`src/rtl/regfile_write_arbiter_pkg.sv`:
```
// Shared types for the register-file write arbiter: register/data widths and the
// buffered write request carried through the long-latency result FIFO.
package regfile_write_arbiter_pkg;

    localparam int REG_W    = 3;
    localparam int DATA_W   = 16;
    localparam int NUM_REGS = 1 << REG_W;

    typedef struct packed {
        logic [REG_W-1:0]  dst;
        logic [DATA_W-1:0] data;
    } wb_req_t;

    // One-hot register mask, all-zero when the event is not happening.
    function automatic logic [NUM_REGS-1:0] reg_mask(input logic [REG_W-1:0] idx,
                                                     input logic            en);
        logic [NUM_REGS-1:0] m;
        m = '0;
        if (en) begin
            m[idx] = 1'b1;
        end
        return m;
    endfunction

endpackage

```
`src/rtl/regfile_write_arbiter_if.sv`:
```
// Signal bundle between the pipeline (writeback, long-latency unit, decode) and
// the register-file write arbiter.
interface regfile_write_arbiter_if;
    import regfile_write_arbiter_pkg::*;

    logic                wb_write;
    logic [REG_W-1:0]    wb_reg;
    logic [DATA_W-1:0]   wb_data;
    logic                wb_stall;

    logic                mu_valid;
    logic                mu_ready;
    logic [REG_W-1:0]    mu_reg;
    logic [DATA_W-1:0]   mu_data;
    logic                mu_issue;
    logic [REG_W-1:0]    mu_issue_reg;

    logic [REG_W-1:0]    dec_ra;
    logic [REG_W-1:0]    dec_rb;
    logic [REG_W-1:0]    dec_rd;
    logic                hazard_stall;
    logic [NUM_REGS-1:0] pending;

    logic                rf_write;
    logic [REG_W-1:0]    rf_reg;
    logic [DATA_W-1:0]   rf_data;

    modport slave (
        input  wb_write, wb_reg, wb_data,
        input  mu_valid, mu_reg, mu_data, mu_issue, mu_issue_reg,
        input  dec_ra, dec_rb, dec_rd,
        output wb_stall, mu_ready, hazard_stall, pending,
        output rf_write, rf_reg, rf_data
    );

    modport master (
        output wb_write, wb_reg, wb_data,
        output mu_valid, mu_reg, mu_data, mu_issue, mu_issue_reg,
        output dec_ra, dec_rb, dec_rd,
        input  wb_stall, mu_ready, hazard_stall, pending,
        input  rf_write, rf_reg, rf_data
    );

endinterface

```
`src/rtl/regfile_write_arbiter_wb_result_fifo.sv`:
```
// Synchronous FIFO of pending long-latency register writes; FIFO_DEPTH must be a
// power of two so the pointers wrap naturally.
module wb_result_fifo
    import regfile_write_arbiter_pkg::*;
#(
    parameter int FIFO_DEPTH = 2
) (
    input  logic    clk,
    input  logic    reset,
    input  logic    push,
    input  wb_req_t push_req,
    input  logic    pop,
    output wb_req_t head_req,
    output logic    full,
    output logic    empty
);

    localparam int PTR_W = (FIFO_DEPTH > 1) ? $clog2(FIFO_DEPTH) : 1;
    localparam int CNT_W = $clog2(FIFO_DEPTH) + 1;

    wb_req_t          mem_p1 [FIFO_DEPTH];
    logic [PTR_W-1:0] wr_ptr;
    logic [PTR_W-1:0] rd_ptr;
    logic [CNT_W-1:0] count;
    logic             do_push;
    logic             do_pop;

    assign full     = (count == CNT_W'(FIFO_DEPTH));
    assign empty    = (count == '0);
    assign do_push  = push && !full;
    assign do_pop   = pop && !empty;
    assign head_req = mem_p1[rd_ptr];

    always_ff @(posedge clk) begin
        if (!reset) begin
            wr_ptr <= '0;
            rd_ptr <= '0;
            count  <= '0;
        end else begin
            if (do_push) begin
                wr_ptr <= wr_ptr + PTR_W'(1);
            end
            if (do_pop) begin
                rd_ptr <= rd_ptr + PTR_W'(1);
            end
            case ({do_push, do_pop})
                2'b10:   count <= count + CNT_W'(1);
                2'b01:   count <= count - CNT_W'(1);
                default: count <= count;
            endcase
        end
    end

    // ---- storage stage: data path is not reset ----
    always_ff @(posedge clk) begin
        if (do_push) begin
            mem_p1[wr_ptr] <= push_req;
        end
    end

endmodule

```
`src/rtl/regfile_write_arbiter.sv`:
```
// Register-file write-port arbiter: writeback has priority, long-latency results
// drain from a FIFO, with a starvation override. Optional WBARB_BYPASS_EN macro.
module regfile_write_arbiter
    import regfile_write_arbiter_pkg::*;
#(
    parameter int FIFO_DEPTH = 2,
    parameter int STARVE_MAX = 4
) (
    input  logic                    clk,
    input  logic                    reset,
    regfile_write_arbiter_if.slave  bus
);

    localparam int                STARVE_W   = $clog2(STARVE_MAX + 1);
    localparam logic [STARVE_W-1:0] STARVE_LIM = STARVE_W'(STARVE_MAX);

    wb_req_t             mu_req;
    wb_req_t             head_req;
    logic                full;
    logic                empty;
    logic                force_head;
    logic                wb_grant;
    logic                head_grant;
    logic                byp_grant;
    logic                push;
    logic [STARVE_W-1:0] starve_cnt;
    logic [NUM_REGS-1:0] pending_q;
    logic [NUM_REGS-1:0] set_mask;
    logic [NUM_REGS-1:0] clr_mask;

    assign mu_req.dst  = bus.mu_reg;
    assign mu_req.data = bus.mu_data;

    // All grants are qualified by reset so the outputs stay quiet while held.
    assign force_head = (starve_cnt == STARVE_LIM) && !empty;
    assign wb_grant   = reset && bus.wb_write && !force_head;
    assign head_grant = reset && !empty && !wb_grant;

`ifdef WBARB_BYPASS_EN
    assign byp_grant  = reset && bus.mu_valid && empty && !bus.wb_write;
`else
    assign byp_grant  = 1'b0;
`endif

    assign bus.mu_ready = reset && !full;
    assign bus.wb_stall = reset && bus.wb_write && force_head;
    assign push         = bus.mu_valid && bus.mu_ready && !byp_grant;

    wb_result_fifo #(
        .FIFO_DEPTH (FIFO_DEPTH)
    ) u_fifo (
        .clk      (clk),
        .reset    (reset),
        .push     (push),
        .push_req (mu_req),
        .pop      (head_grant),
        .head_req (head_req),
        .full     (full),
        .empty    (empty)
    );

    always_comb begin
        bus.rf_write = 1'b0;
        bus.rf_reg   = head_req.dst;
        bus.rf_data  = head_req.data;
        if (wb_grant) begin
            bus.rf_write = 1'b1;
            bus.rf_reg   = bus.wb_reg;
            bus.rf_data  = bus.wb_data;
        end else if (head_grant) begin
            bus.rf_write = 1'b1;
        end else if (byp_grant) begin
            bus.rf_write = 1'b1;
            bus.rf_reg   = mu_req.dst;
            bus.rf_data  = mu_req.data;
        end
    end

    // ---- starvation stage: counts cycles the FIFO head has been passed over ----
    always_ff @(posedge clk) begin
        if (!reset) begin
            starve_cnt <= '0;
        end else if (empty || head_grant) begin
            starve_cnt <= '0;
        end else if (starve_cnt != STARVE_LIM) begin
            starve_cnt <= starve_cnt + STARVE_W'(1);
        end
    end

    // ---- scoreboard stage: a new issue wins over a same-cycle retirement ----
    assign set_mask = reg_mask(bus.mu_issue_reg, bus.mu_issue);
    assign clr_mask = reg_mask(head_req.dst, head_grant) | reg_mask(mu_req.dst, byp_grant);

    always_ff @(posedge clk) begin
        if (!reset) begin
            pending_q <= '0;
        end else begin
            pending_q <= (pending_q & ~clr_mask) | set_mask;
        end
    end

    assign bus.pending      = pending_q;
    assign bus.hazard_stall = reset && (pending_q[bus.dec_ra] |
                                        pending_q[bus.dec_rb] |
                                        pending_q[bus.dec_rd]);

    // Re-issuing to a register is only legal if its older result retires this cycle.
    a_issue_not_pending : assert property (@(posedge clk) disable iff (!reset)
        bus.mu_issue |-> !(pending_q[bus.mu_issue_reg] && !clr_mask[bus.mu_issue_reg]));

    a_mu_hold_stable : assert property (@(posedge clk) disable iff (!reset)
        (bus.mu_valid && !bus.mu_ready) |=> ($stable(bus.mu_reg) && $stable(bus.mu_data)));

endmodule

```
`src/flat_wrapper.sv`:
```
// flat-port wrapper written by rule: the top's interface ports become plain ports
module regfile_write_arbiter_flat import regfile_write_arbiter_pkg::*;
#(
    parameter int FIFO_DEPTH = 2,
    parameter int STARVE_MAX = 4
)
  (clk, reset, bus_wb_write, bus_wb_reg, bus_wb_data, bus_mu_valid, bus_mu_reg, bus_mu_data, bus_mu_issue, bus_mu_issue_reg, bus_dec_ra, bus_dec_rb, bus_dec_rd, bus_wb_stall, bus_mu_ready, bus_hazard_stall, bus_pending, bus_rf_write, bus_rf_reg, bus_rf_data);
  regfile_write_arbiter_if bus_i ();
  input  logic clk;
  input  logic reset;
  input wire logic [$bits(bus_i.wb_write)-1:0] bus_wb_write;
  input wire logic [$bits(bus_i.wb_reg)-1:0] bus_wb_reg;
  input wire logic [$bits(bus_i.wb_data)-1:0] bus_wb_data;
  input wire logic [$bits(bus_i.mu_valid)-1:0] bus_mu_valid;
  input wire logic [$bits(bus_i.mu_reg)-1:0] bus_mu_reg;
  input wire logic [$bits(bus_i.mu_data)-1:0] bus_mu_data;
  input wire logic [$bits(bus_i.mu_issue)-1:0] bus_mu_issue;
  input wire logic [$bits(bus_i.mu_issue_reg)-1:0] bus_mu_issue_reg;
  input wire logic [$bits(bus_i.dec_ra)-1:0] bus_dec_ra;
  input wire logic [$bits(bus_i.dec_rb)-1:0] bus_dec_rb;
  input wire logic [$bits(bus_i.dec_rd)-1:0] bus_dec_rd;
  output wire logic [$bits(bus_i.wb_stall)-1:0] bus_wb_stall;
  output wire logic [$bits(bus_i.mu_ready)-1:0] bus_mu_ready;
  output wire logic [$bits(bus_i.hazard_stall)-1:0] bus_hazard_stall;
  output wire logic [$bits(bus_i.pending)-1:0] bus_pending;
  output wire logic [$bits(bus_i.rf_write)-1:0] bus_rf_write;
  output wire logic [$bits(bus_i.rf_reg)-1:0] bus_rf_reg;
  output wire logic [$bits(bus_i.rf_data)-1:0] bus_rf_data;
  assign bus_i.wb_write = bus_wb_write;
  assign bus_i.wb_reg = bus_wb_reg;
  assign bus_i.wb_data = bus_wb_data;
  assign bus_i.mu_valid = bus_mu_valid;
  assign bus_i.mu_reg = bus_mu_reg;
  assign bus_i.mu_data = bus_mu_data;
  assign bus_i.mu_issue = bus_mu_issue;
  assign bus_i.mu_issue_reg = bus_mu_issue_reg;
  assign bus_i.dec_ra = bus_dec_ra;
  assign bus_i.dec_rb = bus_dec_rb;
  assign bus_i.dec_rd = bus_dec_rd;
  assign bus_wb_stall = bus_i.wb_stall;
  assign bus_mu_ready = bus_i.mu_ready;
  assign bus_hazard_stall = bus_i.hazard_stall;
  assign bus_pending = bus_i.pending;
  assign bus_rf_write = bus_i.rf_write;
  assign bus_rf_reg = bus_i.rf_reg;
  assign bus_rf_data = bus_i.rf_data;
  regfile_write_arbiter #(.FIFO_DEPTH(FIFO_DEPTH), .STARVE_MAX(STARVE_MAX)) u_core (.clk(clk), .reset(reset), .bus(bus_i));
endmodule
```
`config.mk`:
```
export PLATFORM = asap7
export DESIGN_NAME = regfile_write_arbiter_flat
export DESIGN_NICKNAME = d
export VERILOG_FILES = /design/src/rtl/regfile_write_arbiter_pkg.sv /design/src/rtl/regfile_write_arbiter_if.sv /design/src/rtl/regfile_write_arbiter_wb_result_fifo.sv /design/src/rtl/regfile_write_arbiter.sv /design/src/flat_wrapper.sv
export SDC_FILE = /design/constraint.sdc
export NUM_CORES = 1
export LEC_CHECK = 0
export BUFFER_PORTS_ARGS = -buffer_cell BUFx2_ASAP7_75t_R
export CAP_MARGIN = 5
export CELL_PAD_IN_SITES_DETAIL_PLACEMENT = 1
export CELL_PAD_IN_SITES_GLOBAL_PLACEMENT = 1
export CORE_ASPECT_RATIO = 0.8
export CORE_MARGIN = 1
export CORE_UTILIZATION = 41
export CORNER = WC
export DETAILED_ROUTE_END_ITERATION = 8
export GPL_ROUTABILITY_DRIVEN = 0
export PLACE_DENSITY_LB_ADDON = 0.1
export SETUP_SLACK_MARGIN = 15.0
export SLEW_MARGIN = 20
export SYNTH_ARGS = -nofsm -noshare
export SYNTH_HDL_FRONTEND = slang
export SYNTH_SLANG_ARGS = --single-unit
```
`constraint.sdc`:
```
# times in ps, capacitances in fF
create_clock -name clk -period 445 [get_ports clk]
set_input_delay 44.5 -clock clk [delete_from_list [all_inputs] [get_ports clk]]
set_output_delay 44.5 -clock clk [all_outputs]
set_load 5 [all_outputs]
```
; Word-level counts from Yosys, hierarchy flattened
; Memory sizes are Yosys's and may differ from the RTL's. A register that Yosys moved wholly into a read port is not among the register bits.
; Index checks and enable logic that the tools add are counted.
; Widths: inputs -> output; s select.
[word_totals]
regBits = 15
mem_bits_rw = 38
elab_cells = 71
n_memories = 1
[op_classes]
add_sub_neg = 5
order_cmp = 7
eq_ne = 5
muxes = 21
n_bitwise = 6
reduce_logical = 21
[memory_table]
columns = name, depth, word_bits, rd, rd_ports_with_merged_regs, wr, line_no
row1 = u_core.u_fifo.mem_p1, 2, 19, 1, 1, 1, regfile_write_arbiter_wb_result_fifo.sv:21  ; wb_req_t mem_p1 [FIFO_DEPTH];
[op_table]
columns = op, count
row1 = $lt 3x4->1 const B, 5
row2 = $mux 16, 1
row3 = $mux 8, 2
row4 = $logic_and 1x1->1, 13
row5 = $mux 1, 11
row6 = $bmux 1 s3, 3
row7 = $and 8x8->8, 1
row8 = $not 8->8, 1
row9 = $or 8x8->8, 1
row10 = $demux 1 s3, 2
row11 = $ge 3x1->1 const B, 2
row12 = $eq 2x2->1 const B, 2
row13 = $logic_not 1->1, 4
row14 = $pmux 2 s2, 1
row15 = $add 3x1->3 const B, 1
row16 = $eq 3x3->1 const B, 1
row17 = $mux 3, 1
row18 = $ne 3x3->1 const B, 1
row19 = $add 1x1->1 const B, 2
row20 = $add 2x1->2 const B, 1
row21 = $eq 2x1->1 const B, 1
row22 = $logic_not 2->1, 1
row23 = $or 1x1->1, 2
row24 = $reduce_bool 2->1, 1
row25 = 4 further kinds, 4

; Depth between registers and ports, before layout
; Gate-level depths: netlist of the first run.
[logic_depth]
depth_word = 11
depth_mapped = 7

; Modules after synthesis
; A second synthesis of the first run with hierarchy kept.
[unflattened]
cells_unflattened = 378
area_unflattened_um2 = 44.396
[by_module_without_submodules]
columns = mod, instances, cells_per_inst, area_each_um2, seq_area_each_um2
row1 = wb_result_fifo, 1, 213, 27.629, 12.539
row2 = regfile_write_arbiter, 1, 165, 16.767, 3.208

; Worst setup path after synthesis of the first run
; No wires, ideal clock.
[synth_path]
kind = register -> output
startpoint = reg u_core.pending_q[1], in the netlist u_core.bus.pending[1]
endpoint = out bus_hazard_stall
arrival_ps = 346.0
path_slack_ps = 54.5
stages_incl_launch_ff = 6
n_path_buf = 0
path_cell_list = DFFHQNx1 > INVx1 > OA211x2 > OA21x2 > OR5x1 > OA21x2
[synth_between]
elab_chain_cells = 5
word_cells_on_any_way = 9
[synth_lines]
columns = item, line_no
row1 = "start, declared", regfile_write_arbiter.sv:27  ; logic [NUM_REGS-1:0] pending_q;
row2 = "start signal, assigned", regfile_write_arbiter.sv:98  ; pending_q <= (pending_q & ~clr_mask) | set_mask;
row3 = $bmux 1 s3 (on tied branches), "regfile_write_arbiter.sv:103, regfile_write_arbiter.sv:104"
row4 = $mux 1 (on tied branches), "regfile_write_arbiter.sv:103, regfile_write_arbiter.sv:104"
row5 = $or 1x1->1, regfile_write_arbiter.sv:103  ; assign bus.hazard_stall = reset && (pending_q[bus.dec_ra] |
row6 = $or 1x1->1 *, regfile_write_arbiter.sv:104  ; pending_q[bus.dec_rb] |
row7 = $logic_and 1x1->1 *, regfile_write_arbiter.sv:103
row8 = "end, declared", flat_wrapper.sv:24  ; output wire logic [$bits(bus_i.hazard_stall)-1:0] bus_hazard_stall;
; Mark *: on every way between the ends. The rest lies on a longest branch, timed or not. The select of a mux whose other input is x is not followed.

; Final worst setup path of the first run
[layout_path]
startpoint = reg u_core.pending_q[7], in the netlist u_core.bus.pending[7]
endpoint = out bus_hazard_stall
; The elaborated chain is that of the path after synthesis.

==> impl_results.md, run 1 <==
- Outcome: finished, violations left
- Failing checks: setup timing
- Largest family of logic cells by synthesized area: compound AO/OA/AOI/OAI gates
- CTS clk-pin slew, worst paths: 44 ps
- Drc violations: 0
- Synth top area share: 37.1%
- Pleak: 681 nW
- Full die area: 149 um^2
- Fin worst setup slack: -52.7 ps
- Clk_skew: 8.19 ps
- Dpl ws: 27.7 ps
- Largest net degree at the start of global routing: 39
- Actual slew at the worst max-slew pin: 146 ps
- H-tree Lvls: 2
- Commonest non-fill, non-tap cells in the layout: 104 x BUFx2, 62 x AO21x1, 54 x DFFHQNx1, 40 x NOR2x1, 38 x INVx1
- Vias per cell: 6.32
- N_diodes: 0
- Synth warn: 1
- Critical path type: register to primary output
- CP max stage delay: 113 ps
- Register bit total from synthesis: 54
- # rows: 33
- Simple-gate portion of the synthesized area: 22.8%
- Register area share after synthesis: 37.1%
- Synthesized net count: 406
- DR vias: 3440
- CP max-delay cell: DFFHQNx1
- Crit path cell chain: NAND2x1 > OA211x2 > OA21x2 > OR5x1 > OA21x2 > BUFx6f
- First-pass GRT wire length: 1.56 mm
- GRT overflow: 0
- Setup TNS: -786 ps
- Period utilization: 112%
- Starting DRC count in detailed routing: 45
- Final setup viols: 21
- Number of port buffers: 85
- Syn avg cell area: 0.121 um^2
- Arrival @ worst endpoint: 453 ps
- Vias in the first global route: 3475
- Fin cells: 544
- Commonest non-fill, non-tap cell in the layout: BUFx2
- Starting density of the core: 42.0%
- Peak Freq: 2010 MHz
- Hold_ws: 5.74 ps
- Chip width: 13.4 um
- CTS tree: done
- Core ar.: 101 um^2
- CP endpoint kind: primary output
- Clk sink count: 54
- Compound-Gate Fraction of Synth Area: 29.8%
- Power Dens Cells: 6670 nW/um^2
- Top Ports: 86
- Final Critical Period: 498 ps
- XOR/XNOR Fraction of Synth Area: 1.13%
- Hold Vio Cnt, Final: 0
- Final Max Slew Viols: 0
- Dpl cells: 498
- CP max FO: 5
- Most common cell on crit path: OA21x2
- # Max-Cap Violations: 0
- Post-Syn Area: 42.5 um^2
- Gr usage total: 8.07%
- Slew Limit Headroom: 54.4%
- Detailed Route WL: 966 um
- DRT antenna net count: 0
- Clock Path Buffers: 2
- Buf/Inv on CP: 1
- Die Ht: 11.1 um
- Cells after synthesis: 351
- Nets@finish: 532
- Cell taking the most area after synthesis: DFFHQNx1
- Yosys cell types: 27
- Critical path required time: 401 ps
- Peak supply drop: 1.80 mV
- Post-DP HPWL: 688 um
- Drt first pass iters: 2
- Clock Latency Late Sink: 88 ps
- CTS root buffer: BUFx4
- Hold Path Class: primary input to register
- Fraction of layout cells with a size suffix above 1: 45.4%
- Largest cells by area after synthesis: DFFHQNx1 37%, AO21x1 13%, NOR2x1 8.4%
- Adder-cell share of the synthesized area: 0%
- CTS buffer count: 5
- Area Overhead vs Synth: 29.5%
- DR WL/cell: 1.78 um
- Critical path launch point type: register
- RSZ-0062 raised after global routing: yes
- Largest delay share family, worst path: compound AO/OA/AOI/OAI gates
[timing repair]
item | CTS | global route
endpoints found under the setup margin | 20 | 21
pin swaps | 7 | 6
hold buffers | 20 | 0
gates resized for setup | 42 | 2
hold endpoints to repair | 41 | 0
setup buffers | 10 | 5
cloned | 2 | 1
[logic make-up (layout without fill, tap and decap cells)]
family / after synthesis / after routing
compound gates: 127 / 127
xor+xnor: 3 / 3
buf+inv: 61 / 185
flops: 54 / 54
simple gates: 106 / 109
[worst min-delay path, cell delays in order]
cell     delay (ps)
BUFx2            28
OR4x1            29
AOI21x1          14
[cell type report]
type                       count  area, um^2
inverter                      43        1.95
sequential                    54        15.7
clock inverter                 2       0.394
clock buffer                   6       0.627
fill                         778        46.1
timing repair buffer         134        11.1
tap                           66        1.92
multi-input combinational    239        23.2
[flip-flops by register name, summed over array words and instances, names as in the netlist, named ones only]
name and count:
u_core.u_fifo.wr_ptr 1, u_core.u_fifo.rd_ptr 1, u_core.starve_cnt 3, u_core.u_fifo.mem_p1 38, u_core.bus.pending 8, u_core.u_fifo.count 2
[per-stage QoR]
stage	area (um^2)	total power, W	util [%]
after floorplan	42.5	0.000271	-
after global placement	50.0	0.000298	49.5
after detailed placement	50.0	0.000299	49.5
after CTS	54.4	0.000368	53.9
after global routing	55.0	0.000379	54.4
final	55.0	0.000367	54.4
[layer usage]
metal	up-vias	GRT usage (%)	wire (um)
M1	1434	-	-
M2	1795	18.8	420
M3	157	15.0	425
M4	54	3.18	79
M5	0	2.48	40
M6	0	0	0
M7	-	0	0
[synthesized netlist by cell type]
cell type / n
AND3x1: 9
XNOR2x2: 2
NOR3x1: 1
BUFx3: 3
BUFx6f: 6
NOR2x1: 41
OA211x2: 27
OR2x6: 1
INVx1: 38
OR5x1: 1
INVx2: 5
NAND2x1: 32
AND4x1: 5
OAI21x1: 2
AOI21x1: 11
BUFx2: 8
AND2x4: 1
OA21x2: 17
AND2x2: 8
AO21x2: 8
AND4x2: 1
OR4x1: 3
AO21x1: 62
OR3x1: 3
BUFx12f: 1
DFFHQNx1: 54
XOR2x2: 1
[worst paths after layout]
path	start	end	slack, ps	cells past startpoint
max	u_core.bus.pending[7]	bus_hazard_stall	-53	6
min	bus_mu_issue_reg[2]	u_core.bus.pending[1]	6	3
max reg2reg	u_core.starve_cnt[2]	u_core.u_fifo.count[0]	24	8
min reg2reg	u_core.u_fifo.rd_ptr	register	97	1
[report_power, final]
group	switching (W)	internal, W
clock	0.0000379	0.0000214
combinational	0.0000664	0.0000776
sequential	0.0000164	0.000147
total	0.000121	0.000245
(Power assumes the default switching activity.)
==> inputs of run 2 (changes only) <==
--- a/config.mk
+++ b/config.mk
@@ -5,13 +5,14 @@
 export SDC_FILE = /design/constraint.sdc
 export NUM_CORES = 1
 export LEC_CHECK = 0
+export ABC_AREA = 1
 export BUFFER_PORTS_ARGS = -buffer_cell BUFx2_ASAP7_75t_R
 export CAP_MARGIN = 5
 export CELL_PAD_IN_SITES_DETAIL_PLACEMENT = 1
 export CELL_PAD_IN_SITES_GLOBAL_PLACEMENT = 1
 export CORE_ASPECT_RATIO = 0.8
 export CORE_MARGIN = 1
-export CORE_UTILIZATION = 41
+export CORE_UTILIZATION = 42
 export CORNER = WC
 export DETAILED_ROUTE_END_ITERATION = 8
 export GPL_ROUTABILITY_DRIVEN = 0
@@ -21,3 +22,4 @@
 export SYNTH_ARGS = -nofsm -noshare
 export SYNTH_HDL_FRONTEND = slang
 export SYNTH_SLANG_ARGS = --single-unit
+export TNS_END_PERCENT = 20
==> run 2 against run 1 <==
The run still ends with setup timing unresolved. Clock skew shrank 1.4 ps. Non-clock buffer count shrank 5. Global-route usage grew 0.39 points. Clock-buffer cell count is the same. Cell count grew 5.1%. Worst hold slack gained 8.0 ps. Die area grew 3.6%. Sequential power grew 34%. Combinational power grew 100%. Power grew 56%. Critical path type unchanged. Largest power group is now combinational cells. Highest routed layer unchanged.
==> impl_results.md, run 2 <==
- Area Overhead vs Synth: 24.5%
- Vias in the first global route: 3678 (+5.8%)
- Starting density of the core: 42.8% (+0.74 points)
- N_diodes: 0 (unchanged)
- Largest cells by area after synthesis: DFFHQNx1 35%, AO21x1 12%, NAND2x1 6.7%
- Hold_ws: 13.7 ps (+8.00 ps)
- Critical path launch point type: register
- Arrival @ worst endpoint: 429 ps (-24 ps)
- Main synth FF type: DFFHQNx1
- Detailed Route WL: 1.00 mm (+3.6%)
- Post-Syn Area: 45.4 um^2 (+6.8%)
- Pleak: 676 nW (-0.72%)
- Starting DRC count in detailed routing: 42 (-6.7%)
- Clock Latency Late Sink: 88 ps (about the same)
- CP endpoint kind: primary output
- Critical path type: register to primary output
- Largest Register: u_core.u_fifo.mem_p1
- Slew Limit Headroom: 63.9% (+9.5 points)
- Most numerous cell in the Yosys netlist: AO21x1
- Synth warn: 1 (unchanged)
- Hold Path Class: primary input to register
- Outcome: finished, violations left
- Register area share after synthesis: 34.7% (-2.4 points)
- Cells after synthesis: 386 (+10%)
- Commonest non-fill, non-tap cell in the layout: BUFx2
- Peak supply drop: 2.29 mV (+27%)
- Post-DP HPWL: 752 um (+9.3%)
- # Max-Cap Violations: 0 (unchanged)
- Clk sink count: 54 (unchanged)
- DR vias: 3554 (+3.3%)
- Buf/Inv on CP: 2 (+1)
- Period utilization: 106% (-5.5 points)
- CTS tree: done
- Final setup viols: 19 (-9.5%)
- Dpl ws: 38.9 ps (+11.2 ps)
- Most common cell on crit path: NOR2x1
- Top Ports: 86 (unchanged)
- CP max FO: 10 (+5)
- Largest register FFs: 38 (unchanged)
- Crit path cell chain: NAND2x1 > NOR2x1 > AOI21x1 > BUFx6f > NOR2x1 > AO21x1 > BUFx3
- Register bit total from synthesis: 54 (unchanged)
- Yosys cell types: 28 (+3.7%)
- Synth top area share: 34.7% (-2.4 points)
- Die Ht: 11.3 um (+1.7%)
- Clk_skew: 6.76 ps (-1.43 ps)
- Number of port buffers: 85 (unchanged)
- Hold Vio Cnt, Final: 0 (unchanged)
- Cell taking the most area after synthesis: DFFHQNx1
- Drt first pass iters: 4 (+2)
- CTS clk-pin slew, worst paths: 48 ps (+4 ps)
- GRT overflow: 0 (unchanged)
- Largest net degree at the start of global routing: 40 (+2.6%)
- Commonest non-fill, non-tap cells in the layout: 102 x BUFx2, 64 x AO21x1, 52 x DFFHQNx1, 50 x INVx1, 35 x NAND2x1
- Full die area: 154 um^2 (+3.6%)
- Failing checks: setup timing
- Fin cells: 572 (+5.1%)
- Clock Path Buffers: 2 (unchanged)
- Synthesized net count: 441 (+8.6%)
- Peak Freq: 2110 MHz (+5.2%)
- Critical path required time: 401 ps (about the same)
- Final instance area: 56.5 um^2 (+2.8%)
- H-tree Lvls: 2 (unchanged)
- Final Max Slew Viols: 0 (unchanged)
- CTS buffer count: 5 (unchanged)
- DRT antenna net count: 0 (unchanged)
- Vias per cell: 6.21 (-1.7%)
- Final Critical Period: 473 ps (-24.4 ps)
- Core ar.: 106 um^2 (+5.0%)
- Actual slew at the worst max-slew pin: 115 ps (-30.5 ps)
- RSZ-0062 raised after global routing: yes
- Nets@finish: 558 (+4.9%)
- CTS root buffer: BUFx4
- Power Dens Cells: 10100 nW/um^2 (+52%)
- Largest delay share family, worst path: flip-flops
- Area after DPL: 52.5 um^2 (+5.0%)
- Fraction of layout cells with a size suffix above 1: 38.9% (-6.5 points)
- Gr usage total: 8.46% (+0.39 points)
- Top cells by instance count after synthesis: 64 x AO21x1, 54 x DFFHQNx1, 50 x INVx1
- Chip width: 13.6 um (+1.8%)
- Post-synth ARST share: 0% (unchanged)
- Syn avg cell area: 0.118 um^2 (-2.9%)
- Drc violations: 0 (unchanged)
- Fin worst setup slack: -28.3 ps (+24.4 ps)
- # rows: 34 (+3.0%)
- First-pass GRT wire length: 1.65 mm (+6.0%)
- Dpl cells: 531 (+6.6%)
- Final Util: 53.3% (-1.2 points)
- CP max-delay cell: DFFHQNx1
- DR WL/cell: 1.75 um (-1.4%)
- CP max stage delay: 94 ps (-19 ps)
-- run 2: per-stage QoR --
step	total power (W)	setup TNS, ps
floorplan	0.000448	0
global placement	0.000494	0
detailed placement	0.000497	0
CTS	0.000575	-595
global route	0.000596	-966
finish	0.000572	-493
-- run 2: kinds of logic (layout without fill, tap and decap cells) --
group | after synthesis | count (layout) | synth area share [%]
AO/OA/AOI/OAI | 128 | 128 | 28.2
AND/OR/NAND/NOR | 130 | 130 | 26.6
XOR/XNOR | 2 | 2 | 0.707
flip-flops | 54 | 54 | 34.7
buffers and inverters | 72 | 190 | 9.77
-- run 2: layout make-up --
class / instances / area (um^2)
fillers: 814 / 49.6
multi-input cells: 260 / 25.4
flip-flops and latches: 54 / 15.8
repair buffers: 129 / 10.1
inverters: 53 / 2.38
well taps: 68 / 1.98
clock buffers: 6 / 0.714
clock inverters: 2 / 0.190
-- run 2: worst min-delay path: stages --
cell    delay, ps
BUFx2          23
BUFx2          28
OA21x2         35
-- run 2: routing by layer --
metal	share of wire [%]	global-route usage [%]	up-vias	wire (um)
M1	-	-	1494	-
M5	5.1	2.99	0	51
M4	7.5	2.86	58	75
M7	0	0	-	0
M2	44	20.1	1859	436
M6	0	0	0	0
M3	44	15.6	143	438
-- run 2: repair_timing --
item,in CTS,in global routing
pin swaps,6,4
gates resized for setup,29,5
cloned,2,0
setup buffers,9,0
setup endpoints to repair,20,39
hold buffers,22,0
endpoints found under the hold margin,23,0
-- run 2: power by group --
| group | leakage, nW | total, W | internal [W] | switching, W |
|---|---|---|---|---|
| combinational | 498 | 0.000290 | 0.000140 | 0.000150 |
| sequential | 163 | 0.000218 | 0.000190 | 0.0000278 |
| clock | 15.7 | 0.0000636 | 0.0000256 | 0.0000380 |
| total | 676 | 0.000572 | 0.000356 | 0.000216 |
-- run 2: final timing paths --
| kind | startpoint | end | slack [ps] | cells after the start |
|---|---|---|---|---|
| setup / recovery | u_core.starve_cnt[1] | bus_rf_reg[1] | -28 | 7 |
| hold / removal | bus_mu_data[1] | u_core.u_fifo.mem_p1[1][1] | 14 | 3 |
| setup reg to reg | u_core.u_fifo.count[0] | u_core.u_fifo.mem_p1[1][15] | 34 | 7 |
| hold reg to reg | u_core.u_fifo.mem_p1[0][11] | u_core.u_fifo.mem_p1[0][11] | 97 | 2 |
==> inputs of run 3 (changes only) <==
--- a/config.mk
+++ b/config.mk
@@ -5,14 +5,13 @@
 export SDC_FILE = /design/constraint.sdc
 export NUM_CORES = 1
 export LEC_CHECK = 0
-export ABC_AREA = 1
 export BUFFER_PORTS_ARGS = -buffer_cell BUFx2_ASAP7_75t_R
 export CAP_MARGIN = 5
 export CELL_PAD_IN_SITES_DETAIL_PLACEMENT = 1
 export CELL_PAD_IN_SITES_GLOBAL_PLACEMENT = 1
 export CORE_ASPECT_RATIO = 0.8
 export CORE_MARGIN = 1
-export CORE_UTILIZATION = 42
+export CORE_UTILIZATION = 41
 export CORNER = WC
 export DETAILED_ROUTE_END_ITERATION = 8
 export GPL_ROUTABILITY_DRIVEN = 0
==> run 3 against run 2 <==
The run still ends with setup timing unresolved. Largest power group is now sequential cells. Cell area decreased by 3.7%. Flip-flop and latch count unchanged. Die area decreased by 3.4%.
==> impl_results.md, run 3 (synthesized netlist as in run 1, its figures left out) <==
- Drc violations: 0 (unchanged)
- CTS root buffer: BUFx4
- Vias in the first global route: 3466 (-5.8%)
- Hold Vio Cnt, Final: 0 (unchanged)
- Die Ht: 11.1 um (-1.7%)
- CTS buffer count: 5 (unchanged)
- Fraction of layout cells with a size suffix above 1: 44.7% (+5.8 points)
- Hold Path Origin: bus_mu_issue_reg[2]
- GRT overflow: 0 (unchanged)
- Final Critical Period: 498 ps (+24.3 ps)
- Peak supply drop: 1.79 mV (-22%)
- Hold Path Class: primary input to register
- Fillers: 776 (-4.7%)
- Fin worst setup slack: -52.6 ps (-24.3 ps)
- Dpl ws: 27.7 ps (-11.2 ps)
- First-pass GRT wire length: 1.56 mm (-5.7%)
- H-tree Lvls: 2 (unchanged)
- Clk sink count: 54 (unchanged)
- CTS clk-pin slew, worst paths: 44 ps (-4 ps)
- Worst r2r path cells: 7 (unchanged)
- Area Overhead vs Synth: 28.1%
- Starting DRC count in detailed routing: 47 (+12%)
- Actual slew at the worst max-slew pin: 151 ps (+35.9 ps)
- Outcome: finished, violations left
- R2r setup slk: 52 ps (+18 ps)
- DR vias: 3424 (-3.7%)
- Hold_ws: 5.40 ps (-8.34 ps)
- Commonest non-fill, non-tap cells in the layout: 103 x BUFx2, 62 x AO21x1, 54 x DFFHQNx1, 40 x NOR2x1, 38 x INVx1
- Period utilization: 112% (+5.5 points)
- Post-DP HPWL: 688 um (-8.5%)
- CP max FO: 5 (-5)
- DR WL/cell: 1.77 um (+1.3%)
- Starting density of the core: 42.0% (-0.74 points)
- Arrival @ worst endpoint: 453 ps (+24 ps)
- Final setup viols: 21 (+2)
- CTS tree: done
- # Max-Cap Violations: 0 (unchanged)
- Peak Freq: 2010 MHz (-4.9%)
- Dpl cells: 498 (-6.2%)
- Fin cells: 538 (-5.9%)
- Core ar.: 101 um^2 (-4.8%)
- Clock Path Buffers: 2 (unchanged)
- Commonest non-fill, non-tap cell in the layout: BUFx2
- Gr usage total: 8.07% (-0.39 points)
- Full die area: 149 um^2 (-3.4%)
- Failing checks: setup timing
- Hold Path Sink: u_core.bus.pending[1]
- Final Max Slew Viols: 0 (unchanged)
- Largest register FFs: 38 (unchanged)
- Top Ports: 86 (unchanged)
- Largest net degree at the start of global routing: 39 (-2.5%)
- Number of port buffers: 85 (unchanged)
- Final Util: 53.9% (+0.60 points)
- RSZ-0062 raised after global routing: yes
- DRT antenna net count: 0 (unchanged)
- # rows: 33 (-2.9%)
- CP endpoint kind: primary output
- Critical path required time: 401 ps (about the same)
- Critical R2R Launch: u_core.u_fifo.count[0]
- Critical path launch point type: register
- Power Dens Cells: 6710 nW/um^2 (-34%)
- Drt first pass iters: 2 (-2)
- Chip width: 13.4 um (-1.8%)
- Reg-to-Reg End: u_core.u_fifo.mem_p1[0][10]
- Detailed Route WL: 954 um (-4.7%)
- Hold depth: 3 (unchanged)
- Vias per cell: 6.36 (+2.4%)
- Nets@finish: 526 (-5.7%)
- N_diodes: 0 (unchanged)
- Clk_skew: 7.99 ps (+1.23 ps)
- Slew Limit Headroom: 52.7% (-11 points)
- Clock Latency Late Sink: 88 ps (about the same)
- Critical path type: register to primary output
- Largest Register: u_core.u_fifo.mem_p1
- Pleak: 665 nW (-1.6%)
## run 3: cell count changes in the layout (fill, tap and decap cells not counted), sizes merged, moves of 3 or more
| cell | delta |
|---|---|
| AND2 | -10 |
| AND3 | -17 |
| AND4 | +5 |
| AO21 | +5 |
| AOI21 | -5 |
| INV | -11 |
| NAND2 | -6 |
| NAND3 | -4 |
| NOR2 | +12 |
| OA21 | -10 |
| OA211 | +27 |
| OAI21 | -15 |
| OR3 | -8 |
| OR4 | +3 |
## run 3: worst max-delay path, cell delays in order, from the launching register on
cell      delay, ps
DFFHQNx1        113
NAND2x1          22
OA211x2          53
OA21x2           37
OR5x1            71
OA21x2           41
BUFx6f           30
## run 3: area by class of cell
type	count	area, um^2	area share, %
Clock buffer	6	0.627	1.15
Clock inverter	2	0.394	0.723
Inverter	43	1.95	3.59
Multi-Input combinational cell	238	23.1	42.5
Sequential cell	54	15.7	28.9
Tap cell	66	1.92	3.54
Timing Repair Buffer	129	10.7	19.6
## run 3: power by group
part	switching (W)	internal, W	leakage, nW	total (W)
Sequential	0.0000164	0.000147	158	0.000163
Combinational	0.0000661	0.0000764	494	0.000143
Clock	0.0000378	0.0000214	13.1	0.0000592
## run 3: worst max path at each step
stage	to	start	cells after the start
floorplan	bus_hazard_stall	u_core.bus.pending[1]	5
global placement	bus_hazard_stall	u_core.bus.pending[7]	6
detailed placement	bus_rf_data[9]	u_core.u_fifo.count[0]	6
CTS	bus_hazard_stall	u_core.bus.pending[7]	6
global route	bus_hazard_stall	u_core.bus.pending[7]	6
finish	bus_hazard_stall	u_core.bus.pending[7]	6
## run 3: routing by layer
| layer | track usage, % | vias up | share of wire (%) | wire length [um] |
|---|---|---|---|---|
| M7 | 0 | - | 0 | 0 |
| M6 | 0 | 0 | 0 | 0 |
| M5 | 2.48 | 0 | 4.2 | 40 |
| M4 | 3.15 | 54 | 8.3 | 79 |
| M3 | 15.0 | 156 | 44 | 421 |
| M2 | 18.9 | 1793 | 43 | 412 |
| M1 | - | 1421 | - | - |
## run 3: what timing repair did
item / CTS / global route
resized for setup: 37 / 3
hold buffers: 20 / 0
setup buffers: 8 / 2
cloned: 2 / 0
setup endpoints to repair: 20 / 21
pin swaps: 12 / 6
endpoints found under the hold margin: 41 / 0
## run 3: through the flow
step	TNS, ps	cell area (um^2)	total power, W
detailed placement	0	50.0	0.000299
finish	-796	54.4	0.000365
floorplan	0	42.5	0.000271
CTS	-825	54.2	0.000367
global placement	0	50.0	0.000298
global route	-1111	54.4	0.000378
